==> src/rtl/decode_stage.sv <==
// RV64I decode stage: register-file read, immediate/control decode, load-use bubbles, ID/EX register.
// Optional same-cycle write-back bypass is enabled by defining DECODE_WB_BYPASS_EN.
module decode_stage #(
    parameter int XLEN  = 64,
    parameter int CNT_W = 32
) (
    input  logic             clk,
    input  logic             reset,
    input  logic             if_valid,
    input  logic [31:0]      if_instr,
    input  logic [XLEN-1:0]  if_pc,
    output logic             id_ready,
    output logic [4:0]       rs1,
    output logic [4:0]       rs2,
    input  logic [XLEN-1:0]  readData1,
    input  logic [XLEN-1:0]  readData2,
    input  logic             wb_regWrite,
    input  logic [4:0]       wb_rd,
    input  logic [XLEN-1:0]  wb_data,
    input  logic             flush,
    input  logic             ex_ready,
    output logic             ex_valid,
    output logic [XLEN-1:0]  ex_pc,
    output logic [XLEN-1:0]  ex_rs1Data,
    output logic [XLEN-1:0]  ex_rs2Data,
    output logic [XLEN-1:0]  ex_imm,
    output logic [4:0]       ex_rs1,
    output logic [4:0]       ex_rs2,
    output logic [4:0]       ex_rd,
    output logic [6:0]       ex_opcode,
    output logic [2:0]       ex_funct3,
    output logic [6:0]       ex_funct7,
    output logic             ex_memRead,
    output logic             ex_memWrite,
    output logic             ex_regWrite,
    output logic [CNT_W-1:0] hazard_count
);

    localparam logic [6:0] OP_LOAD   = 7'b0000011;
    localparam logic [6:0] OP_STORE  = 7'b0100011;
    localparam logic [6:0] OP_BRANCH = 7'b1100011;
    localparam logic [6:0] OP_JAL    = 7'b1101111;
    localparam logic [6:0] OP_JALR   = 7'b1100111;
    localparam logic [6:0] OP_IMM    = 7'b0010011;
    localparam logic [6:0] OP_IMM32  = 7'b0011011;
    localparam logic [6:0] OP_LUI    = 7'b0110111;
    localparam logic [6:0] OP_AUIPC  = 7'b0010111;
    localparam logic [6:0] OP_REG    = 7'b0110011;
    localparam logic [6:0] OP_REG32  = 7'b0111011;

    typedef struct packed {
        logic            valid;
        logic [XLEN-1:0] pc;
        logic [XLEN-1:0] rs1Data;
        logic [XLEN-1:0] rs2Data;
        logic [XLEN-1:0] imm;
        logic [4:0]      rs1;
        logic [4:0]      rs2;
        logic [4:0]      rd;
        logic [6:0]      opcode;
        logic [2:0]      funct3;
        logic [6:0]      funct7;
        logic            memRead;
        logic            memWrite;
        logic            regWrite;
    } idex_t;

    idex_t            r_idex;
    idex_t            w_dec;
    logic [CNT_W-1:0] r_cnt;
    logic [6:0]       w_op;
    logic [4:0]       w_rd;
    logic [XLEN-1:0]  w_imm;
    logic [XLEN-1:0]  w_rs1Data;
    logic [XLEN-1:0]  w_rs2Data;
    logic             w_loaduse;

    assign w_op = if_instr[6:0];
    assign w_rd = if_instr[11:7];
    assign rs1  = if_instr[19:15];
    assign rs2  = if_instr[24:20];

    always_comb begin
        w_imm = '0;
        case (w_op)
            OP_IMM, OP_IMM32, OP_LOAD, OP_JALR:
                w_imm = {{(XLEN-12){if_instr[31]}}, if_instr[31:20]};
            OP_STORE:
                w_imm = {{(XLEN-12){if_instr[31]}}, if_instr[31:25], if_instr[11:7]};
            OP_BRANCH:
                w_imm = {{(XLEN-13){if_instr[31]}}, if_instr[31], if_instr[7],
                         if_instr[30:25], if_instr[11:8], 1'b0};
            OP_LUI, OP_AUIPC:
                w_imm = {{(XLEN-32){if_instr[31]}}, if_instr[31:12], 12'b0};
            OP_JAL:
                w_imm = {{(XLEN-21){if_instr[31]}}, if_instr[31], if_instr[19:12],
                         if_instr[20], if_instr[30:21], 1'b0};
            default: w_imm = '0;
        endcase
    end

`ifdef DECODE_WB_BYPASS_EN
    assign w_rs1Data = (rs1 == 5'd0) ? '0 :
                       (wb_regWrite && wb_rd == rs1) ? wb_data : readData1;
    assign w_rs2Data = (rs2 == 5'd0) ? '0 :
                       (wb_regWrite && wb_rd == rs2) ? wb_data : readData2;
`else
    // Register file writes through, so the write-back port is not needed here.
    logic w_unused_wb;
    assign w_unused_wb = ^{wb_regWrite, wb_rd, wb_data};
    assign w_rs1Data = (rs1 == 5'd0) ? '0 : readData1;
    assign w_rs2Data = (rs2 == 5'd0) ? '0 : readData2;
`endif

    always_comb begin
        w_dec          = '0;
        w_dec.valid    = if_valid;
        w_dec.pc       = if_pc;
        w_dec.rs1Data  = w_rs1Data;
        w_dec.rs2Data  = w_rs2Data;
        w_dec.imm      = w_imm;
        w_dec.rs1      = rs1;
        w_dec.rs2      = rs2;
        w_dec.rd       = w_rd;
        w_dec.opcode   = w_op;
        w_dec.funct3   = if_instr[14:12];
        w_dec.funct7   = if_instr[31:25];
        w_dec.memRead  = (w_op == OP_LOAD);
        w_dec.memWrite = (w_op == OP_STORE);
        w_dec.regWrite = (w_rd != 5'd0) &&
                         (w_op inside {OP_REG, OP_REG32, OP_IMM, OP_IMM32, OP_LOAD,
                                       OP_LUI, OP_AUIPC, OP_JAL, OP_JALR});
    end

    // Both sources are compared regardless of format; a false stall only costs a cycle.
    assign w_loaduse = if_valid && r_idex.valid && r_idex.memRead && (r_idex.rd != 5'd0) &&
                       (r_idex.rd == rs1 || r_idex.rd == rs2);
    assign id_ready  = ex_ready && !w_loaduse;

    always_ff @(posedge clk or posedge reset) begin
        if (reset) begin
            r_idex <= '0;
            r_cnt  <= '0;
        end else if (flush) begin
            r_idex.valid <= 1'b0;
        end else if (!ex_ready) begin
            r_idex <= r_idex;
        end else if (w_loaduse) begin
            r_idex.valid <= 1'b0;
            if (r_cnt != {CNT_W{1'b1}})
                r_cnt <= r_cnt + CNT_W'(1);
        end else begin
            r_idex <= w_dec;
        end
    end

    assign ex_valid     = r_idex.valid;
    assign ex_pc        = r_idex.pc;
    assign ex_rs1Data   = r_idex.rs1Data;
    assign ex_rs2Data   = r_idex.rs2Data;
    assign ex_imm       = r_idex.imm;
    assign ex_rs1       = r_idex.rs1;
    assign ex_rs2       = r_idex.rs2;
    assign ex_rd        = r_idex.rd;
    assign ex_opcode    = r_idex.opcode;
    assign ex_funct3    = r_idex.funct3;
    assign ex_funct7    = r_idex.funct7;
    assign ex_memRead   = r_idex.memRead;
    assign ex_memWrite  = r_idex.memWrite;
    assign ex_regWrite  = r_idex.regWrite;
    assign hazard_count = r_cnt;

endmodule

==> config.mk <==
export PLATFORM = ihp-sg13g2
export DESIGN_NAME = decode_stage
export DESIGN_NICKNAME = d
export VERILOG_FILES = /design/src/rtl/decode_stage.sv
export SDC_FILE = /design/constraint.sdc
export NUM_CORES = 1
export LEC_CHECK = 0
export BUFFER_PORTS_ARGS = -buffer_cell sg13g2_buf_1
export CAP_MARGIN = 25
export CORE_UTILIZATION = 52
export DETAILED_ROUTE_END_ITERATION = 8
export PLACE_DENSITY_LB_ADDON = 0.3
export SYNTH_ARGS = -nofsm -noshare
export SYNTH_HDL_FRONTEND = slang
export SYNTH_SLANG_ARGS = --single-unit
==> constraint.sdc <==
create_clock -name clk -period 16.05 [get_ports clk]
set_input_delay 0.8025 -clock clk [delete_from_list [all_inputs] [get_ports clk]]
set_output_delay 0.8025 -clock clk [all_outputs]
set_load 0.02 [all_outputs]
==> results of run 1 <==
==> final cells by class <==
| type | instances | share of cell area |
|---|---|---|
| Sequential cell | 292 | 0.493 |
| Multi-Input combinational cell | 757 | 0.257 |
| Timing Repair Buffer | 703 | 0.176 |
| Clock buffer | 49 | 0.0698 |
| Inverter | 21 | 0.00394 |
| Clock inverter | 1 | 0.000375 |
==> layer usage <==
metal,share of wire,track usage,vias up
Metal5,0.00014,0,-
Metal2,0.52,0.297,5052
Metal1,-,-,5428
Metal3,0.46,0.194,189
Metal4,0.023,0.000289,2
==> critical path, cell delays in order <==
cell     delay [ns]
buf_1          0.15
xor2_1         0.14
nor3_1         0.13
a22oi_1        0.12
o21ai_1        0.32
buf_1          0.25
buf_1          0.19
buf_1          0.19
buf_1          0.21
buf_1          0.19
buf_1          0.19
nand2_1        0.09
o21ai_1        0.05
==> synth_stat cells, types with 2 or more instances <==
| cell type | count | area share |
|---|---|---|
| nor4_2 | 3 | 0.0029 |
| xnor2_1 | 22 | 0.014 |
| buf_2 | 48 | 0.019 |
| nor3_1 | 12 | 0.0048 |
| and2_1 | 11 | 0.0044 |
| xor2_1 | 16 | 0.010 |
| mux2_1 | 90 | 0.071 |
| buf_1 | 67 | 0.021 |
| and3_1 | 2 | 0.0011 |
| a22oi_1 | 7 | 0.0033 |
| o21ai_1 | 167 | 0.066 |
| inv_1 | 21 | 0.0050 |
| a21oi_1 | 19 | 0.0075 |
| nand3_1 | 26 | 0.010 |
| nand2b_1 | 9 | 0.0036 |
| nor3_2 | 3 | 0.0021 |
| nor4_1 | 4 | 0.0019 |
| buf_4 | 3 | 0.0019 |
| or3_1 | 6 | 0.0033 |
| or2_1 | 4 | 0.0016 |
| nor2_1 | 22 | 0.0070 |
| and4_1 | 6 | 0.0038 |
| a21o_1 | 2 | 0.0011 |
| nand4_1 | 10 | 0.0048 |
| dfrbpq_1 | 292 | 0.62 |
| buf_8 | 2 | 0.0021 |
| nor2b_1 | 3 | 0.0012 |
| nand2_1 | 309 | 0.098 |
==> how the worst min path moves through the flow <==
stage	to	slack (ns)	cells past startpoint
final	ex_funct7[4]	0.28	2
after CTS	ex_rs1Data[44]	0.28	2
after global routing	ex_rs2Data[11]	0.29	2
after detailed placement	ex_rs1Data[44]	0.27	2
after floorplan	ex_imm[10]	0.32	2
after global placement	ex_rs1Data[19]	0.27	2
==> state kept, by name, summed over array words and instances (netlist names), 7 cells and up <==
name and flops:
ex_rs1Data 64, ex_imm 32, ex_rs2Data 64, ex_funct7 7, ex_pc 64, hazard_count 32
ex_opcode 7
==> per-stage QoR <==
step / worst slack (ns) / hold slack [ns] / power (mW) / utilization / std cells
floorplan: 10.11 / 0.321 / 1.23 / - / 1190
global placement: 13.00 / 0.270 / 1.30 / 0.620 / 1773
detailed placement: 12.92 / 0.273 / 1.30 / 0.620 / 1773
CTS: 13.24 / 0.281 / 1.91 / 0.667 / 1823
global route: 12.97 / 0.290 / 1.96 / 0.667 / 1823
finish: 13.19 / 0.279 / 1.91 / 0.667 / 1823
==> where the power goes <==
group          total [mW]  internal, mW  switching, mW
Sequential           1.10          1.07         0.0261
Combinational       0.202        0.0704          0.131
Clock               0.609         0.402          0.206
Total                1.91          1.54          0.363
==> kinds of logic (layout without fill, tap and decap cells) <==
kind of cell,after synthesis,in the layout,share of synthesized area
AOI/OAI and AO/OA,195,195,0.0781
xor gates and xnor gates,38,38,0.0241
buffers and inverters,141,774,0.0492
DFF,292,292,0.625
muxes,90,90,0.0713
and+or+nand+nor,434,434,0.153
==> placed cells by master, fill, tap and decap left out, types with 3 or more instances in the layout <==
cell,netlist,layout
nor2b_1,3,3
a22oi_1,7,7
buf_16,0,40
nor2_1,22,22
buf_1,67,703
nand3_1,26,26
and2_1,11,11
nand2b_1,9,9
xnor2_1,22,22
dfrbpq_1,292,292
nor4_1,4,4
nand4_1,10,10
xor2_1,16,16
or2_1,4,4
or3_1,6,6
mux2_1,90,90
inv_1,21,21
nor3_1,12,12
nand2_1,309,309
o21ai_1,167,167
a21oi_1,19,19
nor3_2,3,3
buf_8,2,9
and4_1,6,6
nor4_2,3,3
==> run_results.csv, run 1 <==
group,metric,value,unit
floorplan,start_util,0.526,
floorplan,core,43500,um2
clock_tree,postCtsSetupBuffers,0,
logic_synthesis,syn-num-nets,1489,
timing,hold_viol,0,
layout,layout.nets,2120,
critical_path,critical_path_arrival,3.03,ns
clock_tree,cts_resized,0,
layout,synthToLayoutAreaGrowth,26.8,%
floorplan,nWellTaps,0,
timing,skew,0.00987,ns
critical_path,rr_endpoint,"ex_rs2Data[34]",
timing,finalCritPeriodShare,0.178,
timing,drv_fanout,0,
timing,rsz0062_at_grt,"no",
clock_tree,cts_buffers,46,
floorplan,rows,55,
logic_synthesis,synthCells,1190,
timing,fmax,350,MHz
critical_path,rr_worst_depth,12,
logic_synthesis,synth-seq-cells,292,
drt,avgViaCountPerCell,5.85,
flow_run,maxCapViolCount,0,
layout,design_area,29000,um2
floorplan,num_io_pins,634,
power,p_per_area,65.7,nW/um2
drt,first_pass_iters,4,
logic_synthesis,synth_area,22900,um2
critical_path,crit_path_start_kind,"input port",
drt,routed_wl,56.3,mm
timing,slew_viol_final,0,
logic_synthesis,yosys_warnings,1,
logic_synthesis,synth.distinct_cells,32,
clock_tree,cts_root_buffer,"buf_8",
power,p_leak,1110,nW
timing,period_minus_slack,2.86,ns
drt,wl_per_cell,30.9,um
drt,drtIter0Drc,500,
critical_path,critPathRequiredTime,16.22,ns
critical_path,endpoint_kind,"flip-flop",
drt,metal4_length,1.29,mm
layout,multi_input_area,7470,um2
logic_synthesis,synth_flop_cell,"dfrbpq_1",
floorplan,die_h,245,um
critical_path,r2r_start,"ex_rd[0]",
drt,drc,0,
global_routing,gr-usage-all-layers,0.120,
placed_design,placed_area,27000,um2
timing,setup_violations,0,
placed_design,routabilityCongestion,0.618,
outcome,status,"complete, no violations",
power,irDropWorstVdd,1.05,mV
drt,vias,10700,
placed_design,place_hpwl,46.6,mm
layout,antennaDiodeCount,0,
drt,dr_wl_metal3,25.7,mm
timing,worst_pin_slew,0.391,ns
min_path,hold_class,"reg -> reg",
clock_tree,cts_tree,"built",
logic_synthesis,seq_area_frac_synth,0.625,
critical_path,path_class,"in -> reg",
min_path,hold_start,"ex_funct7[4]",
critical_path,endpoint,"ex_rs2Data[34]",
clock_tree,clk_latency,0.30,ns
clock_tree,clk_pin_slew,0.03,ns
clock_tree,htree_num_levels,3,
global_routing,antenna_found_initial,0,
clock_tree,clock_path_buffers,3,
timing,fin_setup_tns,0,ns
floorplan,die_area,60000,um2
layout,register_area,14300,um2
global_routing,grt-ovfl-total,0,
placed_design,io_buffers,563,
critical_path,r2r_slack,13.62,ns
floorplan,die-width,245,um
layout,drive_gt1_frac,0.0318,
global_routing,grt_max_degree,9,
logic_synthesis,avgSynthCellArea,19.2,um2
clock_tree,cts_sinks,292,
drt,ant_nets,0,
critical_path,cp-startpoint,"if_instr[20]",
layout,fillers,2039,
critical_path,worstPathMaxFanout,8,
timing,relSlewSlack,0.844,
global_routing,grt_pass1_wl,83.6,mm
global_routing,grt_pass1_vias,10900,
clock_tree,cts_hold_buf,0,
drt,wirelength_metal2,29.3,mm
No activity file was read; power rests on OpenSTA's default activity.
==> run 2, diff against run 1 <==
CORE_UTILIZATION = 48   (was 52)
clock period = 2.69 ns   (was 16.05 ns; I/O delays follow)
==> run 2 against run 1 <==
- setup slack worse by 13 ns
- critical path type is now reg -> reg
- via count is 9.2% higher
- die area is 7.1% higher
- sequential share of layout area is 3.9 points lower
==> run_results.csv, run 2 (synthesis gave the netlist of run 1 again) <==
group,metric,value,unit
outcome,status,"complete, no violations",
critical_path,path_class,"reg -> reg",
timing,skew,0.0101,ns
global_routing,metal4_usage,0.00709,
placed_design,io_buffers,563,
timing,whs,0.0229,ns
floorplan,die_h,253,um
power,p_per_area,367,nW/um2
drt,drc,0,
floorplan,core,47000,um2
timing,drv_fanout,0,
floorplan,start_util,0.488,
layout,drive_gt1_frac,0.0369,
timing,rsz0062_at_grt,"no",
power,p_clk_frac,0.316,
layout,post-route-util,0.671,
critical_path,critical_path_arrival,2.26,ns
timing,finalCritPeriodShare,0.777,
timing,slew_viol_final,0,
power,power_frac_comb,0.118,
critical_path,endpoint_kind,"flip-flop",
global_routing,grt_pass1_wl,91.2,mm
layout,mostFrequentLayoutCells,"buf_1 (699), nand2_1 (309), dfrbpq_1 (292), o21ai_1 (167), dlygate4sd3_1 (145)",
power,switching_power,2.26,mW
floorplan,die-width,253,um
drt,wirelength_metal2,32.3,mm
clock_tree,htree_num_levels,3,
min_path,hold_class,"in -> reg",
clock_tree,cts_sinks,292,
global_routing,grt_max_degree,9,
drt,drtIter0Drc,631,
global_routing,grt_pass1_vias,11700,
clock_tree,postCtsSetupBuffers,0,
layout,antennaDiodeCount,0,
global_routing,gr-usage-metal3,0.197,
timing,fin_setup_tns,0,ns
power,p_int,9.32,mW
layout,register_area,14300,um2
layout,design_area,31500,um2
global_routing,use_metal2,0.302,
drt,ant_nets,0,
global_routing,top_usage_layer,"Metal2",
timing,period_minus_slack,2.09,ns
clock_tree,clk_latency,0.31,ns
clock_tree,cts_buffers,46,
timing,worst_pin_slew,0.446,ns
floorplan,rows,57,
placed_design,placed_area,27100,um2
power,irDropWorstVdd,6.41,mV
timing,fmax,478,MHz
timing,hold_viol,0,
drt,vias,11700,
floorplan,nWellTaps,0,
layout,synthToLayoutAreaGrowth,37.6,%
global_routing,gr-usage-all-layers,0.123,
power,p_sw_frac,0.195,
layout,fillers,2063,
drt,avgViaCountPerCell,5.89,
power,p_leak,1240,nW
power,seqPwrFrac,0.566,
global_routing,grt-ovfl-total,0,
floorplan,num_io_pins,634,
layout,final_common_cell,"buf_1",
timing,relSlewSlack,0.822,
drt,first_pass_iters,4,
clock_tree,clock_path_buffers,3,
placed_design,routabilityCongestion,0.621,
drt,wl_per_cell,32.0,um
floorplan,die_area,64200,um2
critical_path,worstPathMaxFanout,8,
clock_tree,clk_pin_slew,0.03,ns
layout,layout.nets,2275,
drt,routed_wl,63.4,mm
critical_path,crit_path_start_kind,"flip-flop",
layout,multi_input_area,7470,um2
timing,setup_violations,0,
clock_tree,cts_root_buffer,"buf_8",
drt,dr_wl_metal3,28.3,mm
clock_tree,cts_tree,"built",
critical_path,critPathRequiredTime,2.85,ns
global_routing,antenna_found_initial,0,
placed_design,place_hpwl,46.8,mm
drt,metal4_length,2.81,mm
flow_run,maxCapViolCount,0,
-- run 2: metrics by stage --
stage / setup slack, ns / power, mW / instances
6_report: 0.600 / 11.6 / 1978
5_1_grt: 0.428 / 11.9 / 1978
4_1_cts: 0.622 / 11.5 / 1962
3_5_place_dp: 0.629 / 7.78 / 1783
3_3_place_gp: 0.667 / 7.76 / 1783
2_1_floorplan: 1.07 / 7.26 / 1190
-- run 2: final cells by class --
type                    instances  area share
flip-flops and latches        292       0.454
repair buffers                858       0.241
multi-input cells             757       0.237
clock buffers                  49      0.0643
inverters                      21     0.00380
clock inverters                 1    0.000345
-- run 2: what timing repair did --
item	in CTS	in global routing
resized for setup	0	0
hold buffers	129	16
endpoints found under the hold margin	129	16
-- run 2: critical path: stages (launching register included) --
cell and delay [ns]:
dfrbpq_1 0.25, xor2_1 0.12, nor3_1 0.14, a22oi_1 0.11, o21ai_1 0.38, buf_8 0.19
buf_1 0.16, buf_1 0.20, buf_1 0.21, nand2_1 0.12, o21ai_1 0.07
-- run 2: final timing paths --
path                                start             end  slack [ns]  cells past startpoint
max                              ex_rd[0]   ex_rs1Data[6]        0.60                     10
min                         readData2[37]  ex_rs2Data[37]        0.02                      3
max reg2reg                      ex_rd[0]   ex_rs1Data[6]        0.60                     10
min reg2reg                ex_rs2Data[28]  ex_rs2Data[28]        0.28                      2
max in group asynchronous           reset       ex_pc[13]        1.67                      6
min in group asynchronous           reset       ex_pc[31]        0.09                      2
-- run 2: power groups by stage --
| stage | Clock [mW] | Sequential, mW | Combinational [mW] |
|---|---|---|---|
| after floorplan | 0 | 6.83 | 0.421 |
| after global placement | 0 | 6.56 | 1.20 |
| after detailed placement | 0 | 6.58 | 1.21 |
| after CTS | 3.67 | 6.54 | 1.33 |
| after global routing | 3.82 | 6.58 | 1.47 |
| final | 3.66 | 6.55 | 1.37 |
-- run 2: routing by layer --
metal,part of all wire,vias up
Metal1,-,5743
Metal3,0.45,378
Metal2,0.51,5533
Metal4,0.044,2
Metal5,0.00013,-
==> run 3, diff against run 2 <==
ABC_AREA = 1   (was default)
CORE_UTILIZATION = 44   (was 48)
clock period = 1.9 ns   (was 2.69 ns; I/O delays follow)
==> run 3 against run 2 <==
- the flow now finishes with violations (setup timing)
- sequential power increased by 43%
- total power increased by 44%
- register-to-register slack got worse by 1.2 ns
- critical path type unchanged
- largest power group unchanged
==> run_results.csv, run 3 <==
group,metric,value,unit
layout,mostFrequentLayoutCells,"buf_1 (814), dfrbpq_1 (289), dlygate4sd3_1 (208), inv_1 (198), nand3_1 (189)",
drt,dr_wl_metal3,31.1,mm
layout,layoutNonFillerInstCount,2305,
power,p_per_area,479,nW/um2
layout,drive_gt1_frac,0.0842,
logic_synthesis,syn-num-nets,1584,
logic_synthesis,yosysTopAreaCell,"dfrbpq_1",
critical_path,endpoint_kind,"flip-flop",
power,irDropWorstVdd,16.0,mV
outcome,status,"finished, violations left",
timing,rsz0062_at_grt,"yes",
outcome,violations,"setup timing",
global_routing,gr-usage-all-layers,0.131,
timing,period_minus_slack,2.53,ns
critical_path,crit_path_start_kind,"flip-flop",
timing,finalCritPeriodShare,1.33,
clock_tree,cts_root_buffer,"buf_8",
timing,skew,0.00554,ns
placed_design,place_inst,1953,
timing,drv_fanout,0,
clock_tree,clk_latency,0.30,ns
layout,post-route-util,0.667,
clock_tree,clock_path_buffers,3,
critical_path,r2r_start,"hazard_count[0]",
timing,fmax,395,MHz
logic_synthesis,yosys_warnings,1,
floorplan,die_h,265,um
logic_synthesis,synthCells,1285,
drt,avgViaCountPerCell,5.78,
timing,relSlewSlack,0.856,
drt,wl_per_cell,31.5,um
logic_synthesis,seq_area_frac_synth,0.616,
layout,layout.nets,2602,
layout,antennaDiodeCount,0,
logic_synthesis,avgSynthCellArea,18.1,um2
clock_tree,clk_pin_slew,0.03,ns
floorplan,core,52000,um2
floorplan,nWellTaps,0,
global_routing,grt_pass1_wl,105,mm
timing,setup_violations,32,
min_path,hold_class,"in -> reg",
logic_synthesis,synthMostInstantiatedCell,"dfrbpq_1",
logic_synthesis,synth_area_leaders,"dfrbpq_1 (62%), nand3_1 (7.4%), mux2_1 (6.5%)",
floorplan,die_area,70100,um2
global_routing,grt-ovfl-total,0,
drt,routed_wl,72.6,mm
layout,final_common_cell,"buf_1",
clock_tree,cts_buffers,46,
logic_synthesis,synth.distinct_cells,26,
critical_path,cp-startpoint,"hazard_count[0]",
floorplan,die-width,265,um
critical_path,critPathRequiredTime,2.08,ns
logic_synthesis,synth_commonest_cells,"dfrbpq_1 (292), inv_1 (202), nand3_1 (189)",
timing,hold_viol,0,
logic_synthesis,synth_area,23200,um2
critical_path,path_class,"reg -> reg",
layout,synthToLayoutAreaGrowth,49.4,%
flow_run,maxCapViolCount,0,
timing,fin_setup_tns,-18.34,ns
drt,metal4_length,4.70,mm
global_routing,grt_pass1_vias,13500,
drt,drtIter0Drc,974,
clock_tree,cts_sinks,292,
logic_synthesis,synth_flop_cell,"dfrbpq_1",
drt,vias,13300,
floorplan,num_io_pins,634,
drt,wirelength_metal2,36.7,mm
power,p_leak,1400,nW
drt,first_pass_iters,5,
global_routing,grt_max_degree,9,
floorplan,start_util,0.446,
clock_tree,htree_num_levels,3,
clock_tree,cts_tree,"built",
placed_design,dp_slack,-0.328,ns
timing,worst_pin_slew,0.362,ns
timing,setup_slack,-0.634,ns
logic_synthesis,synth-seq-cells,292,
logic_synthesis,netlist.area_leader.share,0.616,
floorplan,rows,60,
critical_path,worstPathMaxFanout,3,
placed_design,routabilityCongestion,0.615,
global_routing,antenna_found_initial,0,
placed_design,place_hpwl,51.4,mm
placed_design,io_buffers,563,
drt,drc,0,
power,fin_total_pwr,16.6,mW
drt,ant_nets,0,
timing,slew_viol_final,0,
min_path,hold_start,"if_instr[15]",
critical_path,critical_path_arrival,2.71,ns
==> run 3: timing repair <==
action	CTS	global route
endpoints found under the setup margin	32	153
setup buffers	95	6
endpoints found under the hold margin	210	0
pin swaps	2	25
hold buffers	208	0
gates resized for setup	18	41
==> run 3: critical path, stage by stage, from the launching register on <==
cell and delay [ns]:
dfrbpq_2 0.19, nand3_1 0.12, nor3_2 0.15, nand4_1 0.18
nor3_2 0.18, buf_1 0.11, buf_1 0.07, buf_1 0.07
buf_1 0.08, buf_1 0.08, buf_1 0.08, buf_1 0.08
buf_1 0.07, buf_1 0.06, buf_1 0.06, buf_1 0.07
buf_1 0.08, buf_1 0.06, buf_1 0.06, buf_1 0.07
inv_2 0.05, nor3_2 0.12, xor2_1 0.15, nand3_1 0.11
nand2_1 0.05
==> run 3: per-stage QoR <==
step / area, um2 / hold slack (ns)
after detailed placement: 28300 / 0.263
after floorplan: 23300 / 0.198
final: 34700 / 0.0398
after CTS: 34500 / 0.00315
after global routing: 34700 / 0.0176
after global placement: 28300 / 0.261
==> run 3: kinds of logic (layout without fill, tap and decap cells) <==
group / count (synthesis) / after routing / synth area share
compound gates: 189 / 189 / 0.0759
xor+xnor: 18 / 18 / 0.0113
buf+inv: 320 / 1340 / 0.0883
flops: 292 / 292 / 0.616
mux: 83 / 83 / 0.0649
simple gates: 383 / 383 / 0.144
==> run 3: routing by layer <==
layer | vias up | share of wire | GRT usage
Metal3 | 564 | 0.43 | 0.198
Metal1 | 6454 | - | -
Metal2 | 6293 | 0.51 | 0.327
Metal5 | - | 0.00062 | 0
Metal4 | 6 | 0.065 | 0.0125
==> run 3: report_power, final <==
group,internal (mW),switching [mW]
sequential,9.08,0.264
combinational,0.874,1.22
clock,3.40,1.79
total,13.4,3.27
==> run 3: final cells by class <==
class | instances | area (um2)
Clock buffer | 49 | 2030
Clock inverter | 1 | 10.9
Fill cell | 2304 | 17300
Inverter | 202 | 1110
Multi-Input combinational cell | 673 | 7040
Sequential cell | 292 | 14300
Timing Repair Buffer | 1088 | 10200
==> run 3: path summary, 6_finish.rpt <==
path / end / slack [ns] / cells after the start
setup / recovery: hazard_count[13] / -0.63 / 24
hold / removal: ex_imm[15] / 0.04 / 3
setup reg to reg: hazard_count[13] / -0.63 / 24
hold reg to reg: ex_rs1Data[32] / 0.29 / 2
max in group asynchronous: ex_pc[13] / 1.18 / 5
min in group asynchronous: ex_imm[7] / 0.14 / 3
